[src/rtl/param_priority_encoder_reg.sv]
// rtl/param_priority_encoder_reg.sv - registered N-way priority/round-robin grant encoder
//
// Picks one of N request lines and presents it as a binary index plus a
// one-hot vector. The grant is held under a valid/ready handshake until
// the consumer accepts it.
//
// Ports:
//   clk          in   system clock, rising edge
//   rst          in   asynchronous active-high reset
//   req          in   [N-1:0] request lines, bit i = requester i
//   out_ready    in   consumer accepts the presented grant this cycle
//   grant_valid  out  a grant is being presented
//   grant_idx    out  [IDX_W-1:0] binary index of the granted requester
//   grant_onehot out  [N-1:0] one-hot of grant_idx, zero when not valid
module param_priority_encoder_reg #(
    parameter  int N     = 4,
    parameter  int MODE  = 0,
    localparam int IDX_W = $clog2(N)
) (
    input  logic             clk,
    input  logic             rst,
    input  logic [N-1:0]     req,
    input  logic             out_ready,
    output logic             grant_valid,
    output logic [IDX_W-1:0] grant_idx,
    output logic [N-1:0]     grant_onehot
);

    typedef enum logic {
        IDLE = 1'b0,
        HOLD = 1'b1
    } state_t;

    localparam logic [IDX_W-1:0] TOP_IDX = IDX_W'(N - 1);

    state_t           state_q;
    logic [IDX_W-1:0] ptr_q;
    logic             grant_valid_q;
    logic [IDX_W-1:0] grant_idx_q;
    logic [N-1:0]     grant_onehot_q;

    logic             accept;
    logic [IDX_W-1:0] ptr_d;
    logic [IDX_W-1:0] search_start;
    logic             found;
    logic [IDX_W-1:0] win_idx_d;
    logic [N-1:0]     win_onehot_d;
    int               j;

    assign accept = (state_q == HOLD) && out_ready;

    // Pointer value after accepting the current grant: just below it, wrapping.
    assign ptr_d = (grant_idx_q == '0) ? TOP_IDX : grant_idx_q - 1'b1;

    // A winner chosen on the accept edge must already see the moved pointer.
    // Fixed priority is simply a search that always starts at the top index.
    always_comb begin
        search_start = ptr_q;
        if (MODE == 0) begin
            search_start = TOP_IDX;
        end else if (accept) begin
            search_start = ptr_d;
        end
    end

    // Descending circular search from search_start; first set bit wins.
    always_comb begin
        found     = 1'b0;
        win_idx_d = '0;
        j         = 0;
        for (int k = 0; k < N; k++) begin
            j = int'(search_start) - k;
            if (j < 0) begin
                j = j + N;
            end
            if (!found && req[j[IDX_W-1:0]]) begin
                found     = 1'b1;
                win_idx_d = IDX_W'(j);
            end
        end
    end

    assign win_onehot_d = N'(1) << win_idx_d;

    always_ff @(posedge clk or posedge rst) begin
        if (rst) begin
            state_q        <= IDLE;
            ptr_q          <= TOP_IDX;
            grant_valid_q  <= 1'b0;
            grant_idx_q    <= '0;
            grant_onehot_q <= '0;
        end else begin
            case (state_q)
                IDLE: begin
                    if (found) begin
                        state_q        <= HOLD;
                        grant_valid_q  <= 1'b1;
                        grant_idx_q    <= win_idx_d;
                        grant_onehot_q <= win_onehot_d;
                    end
                end
                HOLD: begin
                    // Without an accept the grant stays frozen regardless of req.
                    if (out_ready) begin
                        ptr_q <= ptr_d;
                        if (found) begin
                            grant_idx_q    <= win_idx_d;
                            grant_onehot_q <= win_onehot_d;
                        end else begin
                            state_q        <= IDLE;
                            grant_valid_q  <= 1'b0;
                            grant_idx_q    <= '0;
                            grant_onehot_q <= '0;
                        end
                    end
                end
                default: begin
                    state_q        <= IDLE;
                    grant_valid_q  <= 1'b0;
                    grant_idx_q    <= '0;
                    grant_onehot_q <= '0;
                end
            endcase
        end
    end

    assign grant_valid  = grant_valid_q;
    assign grant_idx    = grant_idx_q;
    assign grant_onehot = grant_onehot_q;

endmodule

[config.mk]
export PLATFORM = ihp-sg13g2
export DESIGN_NAME = param_priority_encoder_reg
export DESIGN_NICKNAME = d
export VERILOG_FILES = /design/src/rtl/param_priority_encoder_reg.sv
export SDC_FILE = /design/constraint.sdc
export NUM_CORES = 1
export LEC_CHECK = 0
export ABC_AREA = 1
export BUFFER_PORTS_ARGS = -buffer_cell sg13g2_buf_4
export CAP_MARGIN = 15
export CORE_AREA = 18 18 81 84
export CTS_BUF_LIST = sg13g2_buf_8
export DETAILED_ROUTE_END_ITERATION = 7
export DIE_AREA = 0 0 99 102
export GPL_TIMING_DRIVEN = 0
export PLACE_DENSITY_LB_ADDON = 0.05
export SYNTH_ARGS = -nofsm -noshare
export SYNTH_HDL_FRONTEND = slang
export SYNTH_SLANG_ARGS = --single-unit
[constraint.sdc]
create_clock -name clk -period 1 [get_ports clk]
set_clock_uncertainty 0.05 [all_clocks]
set_input_delay 0.05 -clock clk [delete_from_list [all_inputs] [get_ports clk]]
set_output_delay 0.05 -clock clk [all_outputs]
set_load 0.05 [all_outputs]
==> metrics.md, run 1 <==
| Metric | Value |
|---|---|
| Yosys cell types | `13` |
| Remaining global-route overflow | `0` |
| Pwr Density | `about 960 mW/mm²` |
| Die width | `just under 100 µm` |
| Largest family of logic cells by synthesized area | `simple AND/OR/NAND/NOR gates` |
| Row Count | `17` |
| Xor/xnor share of the synthesized area | `0` |
| CP Buf/Inv Count | `1` |
| Critical Path Stages | `4` |
| Seq/Total Area, Yosys | `0.561` |
| Share of layout cells above drive strength 1 | `0.306` |
| LEAKAGE | `196 nW` |
| Syn_nets | `53` |
| Max-cap violations | `0` |
| Port Buffers | `13` |
| Final Power | `0.915 mW` |
| RD Place Congestion | `around 0.47` |
| Clk buf depth | `2` |
| Vias in the first global route | `411` |
| Hold crit path type | `input pin to flip-flop` |
| Worst hold path depth | `3` |
| Via/cell ratio | `roughly 5.5` |
| DR vias | `341` |
| Num CTS Buffers | `3` |
| Postcts setup bufs | `0` |
| 1st-iter DRT viols | `10` |
| H-tree depth | `1` |
| Fmax | `approximately 1200 MHz` |
| Final ANT Viol Nets | `0` |
| Tapcell count | `0` |
| R2R Setup Slk | `roughly 180 ps` |
| Number of synthesis warnings | `1` |
| Nets@finish | `71` |
| #FFs+latches synth | `8` |
| Residual DRC | `0` |
| Status | `completed` |
| Syn avg cell area | `around 15 µm²` |
| Hold_sp | `req[0]` |
| Pins Over Slew Limit | `0` |
| Startpoint Class | `flip-flop` |
| Worst r2r path cells | `4` |
| Number of antenna violations at the first check in global routing | `0` |
| Initial Util | `0.174` |
| Ranking of synthesized cells by area | `dfrbpq_1 (56%), nand3_1 (16%), nand2_1 (8.3%), inv_1 (6.2%), nand4_1 (3.1%)` |
| Critical path class | `flip-flop to flip-flop` |
| Core area | `roughly 0.0040 mm²` |
| Largest net degree at the start of global routing | `9` |
| Detailed placer's ending HPWL | `around 1200 µm` |
| Peak supply drop | `about 0.003 V` |
| Mapped Area | `~700 µm²` |
| Period utilization | `0.817` |
| Setup tns final | `0 ps` |
| Crit Reg-Reg Endpoint | `grant_idx[0]$_DFFE_PP0P_` |
| Cell taking the most area after synthesis | `dfrbpq_1` |
| Layout area overhead | `37.1%` |
| Top delay family on crit path | `simple AND/OR/NAND/NOR gates` |
| Post-CTS Hold Fix Bufs | `0` |
| Most frequent cells in the layout | `buf_4 (13), nand3_1 (12), inv_1 (8), nand2_1 (8), dfrbpq_1 (8)` |
| Hold endpoint | `grant_onehot[0]$_DFFE_PP0P_` |
| Max-fanout violation count | `0` |
| Slew @ Worst Pin | `roughly 240 ps` |
| CP peak stage delay | `230 ps` |
| Diodes inserted | `0` |
| Drt pass-1 iters | `3` |
| Post-Synthesis Cells | `46` |
| Synth top area share | `0.561` |
| CTS tree | `done` |
| Die height | `roughly 100 µm` |
| Worst-path cell chain | `inv_1, nand4_1, nand3_1, nand2_1` |
| Commonest non-fill, non-tap cell in the layout | `buf_4` |
| Filler Cells Inserted | `about 290` |
| Req. time, crit path | `950 ps` |
| Simple-gate share of the synthesized area | `0.338` |
| Max-slew headroom | `0.903` |
| Clock Latency Late Sink | `120 ps` |
| First-pass GRT wire length | `between 2000 and 3000 µm` |
| Num Clock Sinks | `8` |
| Final hold viol count | `0` |
| GRT Util Overall | `0.0237` |
| CP endpoint kind | `flip-flop` |
| Full die area | `~0.010 mm²` |
| Post-CTS sizing | `0` |
| Worst path arrival time | `roughly 770 ps` |
| Total Wirelength | `between 1000 and 1500 µm` |
| Avg WL per Cell | `23.2 µm` |
| CP max FO | `5` |
| Clock Tree Root | `buf_8` |
| Max stage delay cell, worst path | `nand4_1` |
| Final number of setup-violating endpoints | `0` |
| Reg clk slew, reported paths | `~20 ps` |
| RSZ-0062 raised after global routing | `no` |
| Crit path time final | `a little over 800 ps` |
| RR Startpoint | `state_q$_DFF_PP0_` |
| I/O pins | `14` |
| Complex-gate fraction of the synthesized area | `0.0285` |
| Post-synthesis mux area share | `0` |
-- flip-flops by register name, summed over array words and instances, names as in the netlist --
signal and count:
state_q 1, grant_idx 2, grant_valid 1, grant_onehot 4
-- metal layers --
metal	vias up	share of wire	global-route usage	wire [µm]
Metal5	-	0	0	0
Metal4	0	0.0021	0	3
Metal3	2	0.55	0.0435	786
Metal2	150	0.45	0.0517	650
Metal1	189	-	-	-
-- how the worst max path moves through the flow --
stage	slack, ps	end	startpoint
final	180	grant_idx[0]$_DFFE_PP0P_	state_q$_DFF_PP0_
after global routing	60	grant_idx[0]$_DFFE_PP0P_	state_q$_DFF_PP0_
after CTS	180	grant_idx[0]$_DFFE_PP0P_	state_q$_DFF_PP0_
after detailed placement	190	grant_idx[0]$_DFFE_PP0P_	state_q$_DFF_PP0_
after global placement	180	grant_idx[0]$_DFFE_PP0P_	state_q$_DFF_PP0_
after floorplan	310	grant_idx[0]$_DFFE_PP0P_	state_q$_DFF_PP0_
-- Yosys cell counts --
library cell,n
nand3_1,12
inv_2,1
inv_1,8
o21ai_1,1
nand2b_1,1
dfrbpq_1,8
nand4_1,2
nand2_2,1
nor2_1,1
nor2_2,1
nand2_1,8
nor2b_1,1
a22oi_1,1
-- area by class of cell --
| class | instances | area, µm² | share of cell area |
|---|---|---|---|
| clock buffers | 3 | 70.8 | 0.0739 |
| flip-flops and latches | 8 | 392 | 0.409 |
| inverters | 9 | 50.8 | 0.0530 |
| multi-input cells | 29 | 256 | 0.267 |
| repair buffers | 13 | 189 | 0.197 |
-- worst reg2reg max path: cells and delay by family (launching register included) --
family | cells | stage delay (ps)
buffers and inverters | 1 | 60
AND/OR/NAND/NOR | 3 | 400
flip-flops | 1 | 190
-- power breakdown --
group / internal [mW] / total [mW] / switching, mW
clock: 0.220 / 0.310 / 0.0893
sequential: 0.460 / 0.470 / 0.00991
combinational: 0.0529 / 0.136 / 0.0827
-- through the flow --
| step | instance area, µm² | hold slack (ps) | util | cells | setup slack, ps |
|---|---|---|---|---|---|
| finish | 958 | 64.8 | 0.239 | 62 | 183 |
| global placement | 887 | 195 | 0.221 | 59 | 179 |
| global route | 958 | 73.0 | 0.239 | 62 | 63.5 |
| detailed placement | 887 | 196 | 0.221 | 59 | 192 |
| CTS | 958 | 65.8 | 0.239 | 62 | 176 |
| floorplan | 699 | 107 | - | 46 | 305 |
-- cell families (layout without fill, tap and decap cells) --
family          count (synthesis)  after routing
compound gates                  2              2
flops                           8              8
buf+inv                         9             25
simple gates                   27             27
(Power assumes the default switching activity.)
==> run 2: changes to the inputs <==
==> constraint.sdc (replaced) <==
create_clock -name clk -period 0.8 [get_ports clk]
set_clock_uncertainty 0.05 [all_clocks]
set_input_delay 0.04 -clock clk [delete_from_list [all_inputs] [get_ports clk]]
set_output_delay 0.04 -clock clk [all_outputs]
set_load 0.05 [all_outputs]
==> run 2 against run 1 <==
Compared with the run above:
- cell area up 1.7%
- maximum frequency up 14%
- combinational power up 25%
- clock power up 25%
- total power up 25%
- sequential power up 25%
- die area unchanged
- cell count up 1.6%
- sequential share of layout area down 0.69 points
- critical path depth down 1
- count of clock-buffer cells in the layout unchanged
- largest power group unchanged
- highest routed layer is now Metal3
==> metrics.md, run 2 (same netlist as run 1, synthesis figures left out) <==
| Metric | Value |
|---|---|
| Status | `completed` |
| Req. time, crit path | `roughly 750 ps` |
| Final ANT Viol Nets | `0` |
| Row Count | `17` |
| Commonest non-fill, non-tap cell in the layout | `buf_4` |
| CTS tree | `done` |
| Residual DRC | `0` |
| Diodes inserted | `0` |
| Num Clock Sinks | `8` |
| DR vias | `339` |
| Clock Tree Root | `buf_8` |
| Detailed placer's ending HPWL | `about 1200 µm` |
| Clock Latency Late Sink | `120 ps` |
| Initial Util | `0.174` |
| Max-fanout violation count | `0` |
| Critical path class | `flip-flop to flip-flop` |
| Avg WL per Cell | `~23 µm` |
| Reg clk slew, reported paths | `about 20 ps` |
| WHS | `around 55 ps` |
| Die width | `~100 µm` |
| Post-Place Worst Slack | `-8.15 ps` |
| Tapcell count | `0` |
| LEAKAGE | `195 nW` |
| Total Wirelength | `1440 µm` |
| Startpoint Class | `flip-flop` |
| Largest net degree at the start of global routing | `9` |
| CP max FO | `7` |
| Filler Cells Inserted | `287` |
| Remaining global-route overflow | `0` |
| 1st-iter DRT viols | `8` |
| RD Place Congestion | `roughly 0.47` |
| Number of antenna violations at the first check in global routing | `0` |
| Die height | `around 100 µm` |
| I/O pins | `14` |
| Hold crit path type | `input pin to flip-flop` |
| Via/cell ratio | `between 5 and 6` |
| Worst path arrival time | `around 670 ps` |
| Final number of setup-violating endpoints | `0` |
| Max FFs per register | `4` |
| Worst setup margin | `84.6 ps` |
| Num CTS Buffers | `3` |
| GRT Util Overall | `0.0237` |
| Max-cap violations | `0` |
| Pins Over Slew Limit | `0` |
| Port Buffers | `13` |
| CP endpoint kind | `flip-flop` |
| Pwr Density | `between 1000 and 1500 mW/mm²` |
| Full die area | `about 0.010 mm²` |
| Clk buf depth | `2` |
| Vias in the first global route | `between 400 and 500` |
| Period utilization | `0.894` |
| RSZ-0062 raised after global routing | `no` |
| Core area | `roughly 0.0040 mm²` |
| Crit path time final | `715 ps` |
| Nets@finish | `just over 70` |
| Max-slew headroom | `0.908` |
| Layout area overhead | `39.5%` |
| Final hold viol count | `0` |
| Fmax | `around 1400 MHz` |
| Drt pass-1 iters | `3` |
| Most frequent cells in the layout | `buf_4 (14), nand3_1 (12), nand2_1 (8), dfrbpq_1 (8), inv_1 (7)` |
| Share of layout cells above drive strength 1 | `0.333` |
| H-tree depth | `1` |
| First-pass GRT wire length | `roughly 2500 µm` |
| Peak supply drop | `roughly 0.0037 V` |
| Slew @ Worst Pin | `231 ps` |
[run 2: routing by layer]
metal	share of wire	vias to the layer above	track usage	wire length, µm
Metal5	0	-	0	0
Metal4	0	0	0	0
Metal3	0.54	0	0.0435	781
Metal2	0.46	148	0.0517	660
Metal1	-	191	-	-
[run 2: worst max-delay path, cell delays in order (launching register included)]
cell and delay, ps:
dfrbpq_1 200, nand2b_1 180, nand3_1 100, nand2_1 60
[run 2: where the power goes]
part           switching, mW  internal, mW
Clock                  0.112         0.275
Combinational          0.103        0.0662
Sequential            0.0125         0.575
Total                  0.228         0.916
[run 2: final timing paths]
kind,to,start,cells after the start,slack [ps]
max in group asynchronous,grant_onehot[3]$_DFFE_PP0P_,rst,2,420
setup / recovery,grant_idx[0]$_DFFE_PP0P_,state_q$_DFF_PP0_,3,80
hold / removal,grant_onehot[0]$_DFFE_PP0P_,req[0],3,50
setup reg to reg,grant_idx[0]$_DFFE_PP0P_,state_q$_DFF_PP0_,3,80
min in group asynchronous,grant_onehot[0]$_DFFE_PP0P_,rst,2,260
hold reg to reg,grant_valid$_DFFE_PP0P_,grant_valid$_DFFE_PP0P_,2,240
[run 2: repair_timing]
| item | 4_1_cts | 5_1_grt |
|---|---|---|
| pin swaps | 0 | 1 |
| resized for setup | 0 | 1 |
| hold buffers | 0 | 0 |
| setup endpoints to repair | 5 | 5 |
| setup buffers | 1 | 0 |
[run 2: cell type report]
type                    count  area, µm²  area share
flip-flops and latches      8        392       0.402
multi-input cells          29        256       0.263
repair buffers             14        203       0.209
clock buffers               3       70.8      0.0726
inverters                   9       52.6      0.0540
[run 2: metrics by stage]
stage	total power, mW	cells	area (µm²)	util	TNS (ps)
3_3_place_gp	0.765	59	887	0.221	-41.1
4_1_cts	1.15	63	973	0.243	0
3_5_place_dp	0.764	59	887	0.221	-8.15
5_1_grt	1.19	63	974	0.243	0
2_1_floorplan	0.688	46	699	-	0
6_report	1.14	63	974	0.243	0
==> run 3: changes to the inputs <==
--- a/config.mk
+++ b/config.mk
@@ -6,7 +6,7 @@
 export NUM_CORES = 1
 export LEC_CHECK = 0
 export ABC_AREA = 1
-export BUFFER_PORTS_ARGS = -buffer_cell sg13g2_buf_4
+export BUFFER_PORTS_ARGS = -buffer_cell sg13g2_buf_2
 export CAP_MARGIN = 15
 export CORE_AREA = 18 18 81 84
 export CTS_BUF_LIST = sg13g2_buf_8
==> run 3 against run 2 <==
Compared with the run above:
- clock power down 1%
- hold slack better by 4.8 ps
- maximum frequency up 0.36%
- critical path depth up 2
- die area unchanged
- total power down 2.4%
==> metrics.md, run 3 (same netlist as run 1, synthesis figures left out) <==
| Metric | Value |
|---|---|
| Die width | `approximately 99 µm` |
| Final number of setup-violating endpoints | `0` |
| Critical path class | `flip-flop to flip-flop` |
| Hold_sp | `req[0]` |
| Via/cell ratio | `around 5.3` |
| Slew @ Worst Pin | `~230 ps` |
| RR Startpoint | `state_q$_DFF_PP0_` |
| Remaining global-route overflow | `0` |
| Core area | `roughly 0.0040 mm²` |
| Max-fanout violation count | `0` |
| Max FFs per register | `4` |
| Clock Tree Root | `buf_8` |
| Final non-filler cell total | `63` |
| 1st-iter DRT viols | `16` |
| Placed cell area | `slightly above 800 µm²` |
| Fmax | `approximately 1400 MHz` |
| Max-cap violations | `0` |
| Pins Over Slew Limit | `0` |
| Peak supply drop | `0.00287 V` |
| Nets@finish | `72` |
| Crit path time final | `approximately 710 ps` |
| Final Core Density | `0.225` |
| Pwr Density | `1240 mW/mm²` |
| Clock Latency Late Sink | `around 120 ps` |
| Hold crit path type | `input pin to flip-flop` |
| I/O pins | `14` |
| Full die area | `just over 0.01 mm²` |
| Number of antenna violations at the first check in global routing | `0` |
| Setup tns final | `0 ps` |
| Tapcell count | `0` |
| Combinational Power Share | `0.133` |
| Largest net degree at the start of global routing | `9` |
| Post-CTS Hold Fix Bufs | `0` |
| Total Wirelength | `around 1400 µm` |
| Critical Path Start | `state_q$_DFF_PP0_` |
| CP max FO | `5` |
| Most frequent cells in the layout | `buf_2 (13), nand3_1 (12), nand2_1 (8), dfrbpq_1 (8), inv_1 (7)` |
| Detailed placer's ending HPWL | `1160 µm` |
| Sequential share of power | `0.524` |
| First-pass GRT wire length | `approximately 2400 µm` |
| H-tree depth | `1` |
| Layout area overhead | `29.4%` |
| Row Count | `17` |
| Startpoint Class | `flip-flop` |
| Final ANT Viol Nets | `0` |
| LEAKAGE | `about 190 nW` |
| GRT Util Overall | `0.0232` |
| Final hold viol count | `0` |
| Req. time, crit path | `between 700 and 800 ps` |
| Share of layout cells above drive strength 1 | `0.333` |
| Worst path arrival time | `about 670 ps` |
| Worst setup margin | `~87 ps` |
| WL Metal3 | `between 700 and 800 µm` |
| Max-slew headroom | `0.908` |
| Design area | `about 900 µm²` |
| Drt pass-1 iters | `2` |
| CP endpoint kind | `flip-flop` |
| Routed length on Metal4 | `0 µm` |
| Num Clock Sinks | `8` |
| Status | `completed` |
| Clk buf depth | `2` |
| Initial Util | `0.174` |
| Vias in the first global route | `between 300 and 400` |
| Port Buffers | `13` |
| Die height | `around 100 µm` |
| Reg clk slew, reported paths | `~20 ps` |
| Num CTS Buffers | `3` |
| Placed cells | `59` |
| Post-Place Worst Slack | `roughly 9.5 ps` |
| WHS | `about 60 ps` |
| RD Place Congestion | `0.471` |
| P_int | `roughly 0.9 mW` |
| Final Power | `approximately 1.1 mW` |
| RSZ-0062 raised after global routing | `no` |
| CTS tree | `done` |
| Clock group share of total power | `0.343` |
| Commonest non-fill, non-tap cell in the layout | `buf_2` |
| Period utilization | `0.891` |
| Residual DRC | `0` |
| Routed Metal2 length | `655 µm` |
| Sw power | `approximately 0.22 mW` |
| Diodes inserted | `0` |
| Sw Ratio | `0.199` |
| Avg WL per Cell | `approximately 23 µm` |
| DR vias | `332` |
[run 3: cell types whose count changed in the layout (fill, tap and decap cells not counted)]
cell / delta
buf_2: +13
buf_4: -13
[run 3: worst paths after layout]
kind / endpoint / slack (ps) / cells after the start
worst min-delay path: grant_onehot[0]$_DFFE_PP0P_ / 60 / 3
worst max-delay path: grant_onehot[1]$_DFFE_PP0P_ / 90 / 5
min in group asynchronous: grant_onehot[0]$_DFFE_PP0P_ / 260 / 2
worst max register to register: grant_onehot[1]$_DFFE_PP0P_ / 90 / 5
max in group asynchronous: grant_onehot[3]$_DFFE_PP0P_ / 420 / 2
worst min register to register: grant_idx[0]$_DFFE_PP0P_ / 230 / 2
[run 3: timing repair]
| action | in CTS | in global routing |
|---|---|---|
| setup buffers | 1 | 0 |
| endpoints found under the setup margin | 1 | 3 |
| hold endpoints to repair | 0 | 0 |
| resized for setup | 0 | 1 |
[run 3: power by group through the flow]
stage / Combinational [mW] / Clock, mW / Sequential (mW)
after global placement: 0.153 / 0 / 0.589
after detailed placement: 0.151 / 0 / 0.589
after global routing: 0.164 / 0.408 / 0.590
after CTS: 0.152 / 0.393 / 0.586
after floorplan: 0.0398 / 0 / 0.648
final: 0.148 / 0.383 / 0.585
[run 3: layer usage]
metal	vias to the layer above	track usage	part of all wire
Metal5	-	0	0
Metal2	139	0.0508	0.46
Metal4	0	0	0
Metal3	0	0.0424	0.54
Metal1	193	-	-
[run 3: area by class of cell]
| cell class | instances | area, µm² |
|---|---|---|
| fill | 307 | 3110 |
| multi-input combinational | 29 | 256 |
| timing repair buffer | 14 | 132 |
| sequential | 8 | 392 |
| inverter | 9 | 52.6 |
| clock buffer | 3 | 70.8 |
[run 3: critical path, stage by stage (launching register included)]
cell      delay [ps]
dfrbpq_1         190
inv_2             40
nand4_1          100
buf_4            110
nand3_1           40
nand2_1           60
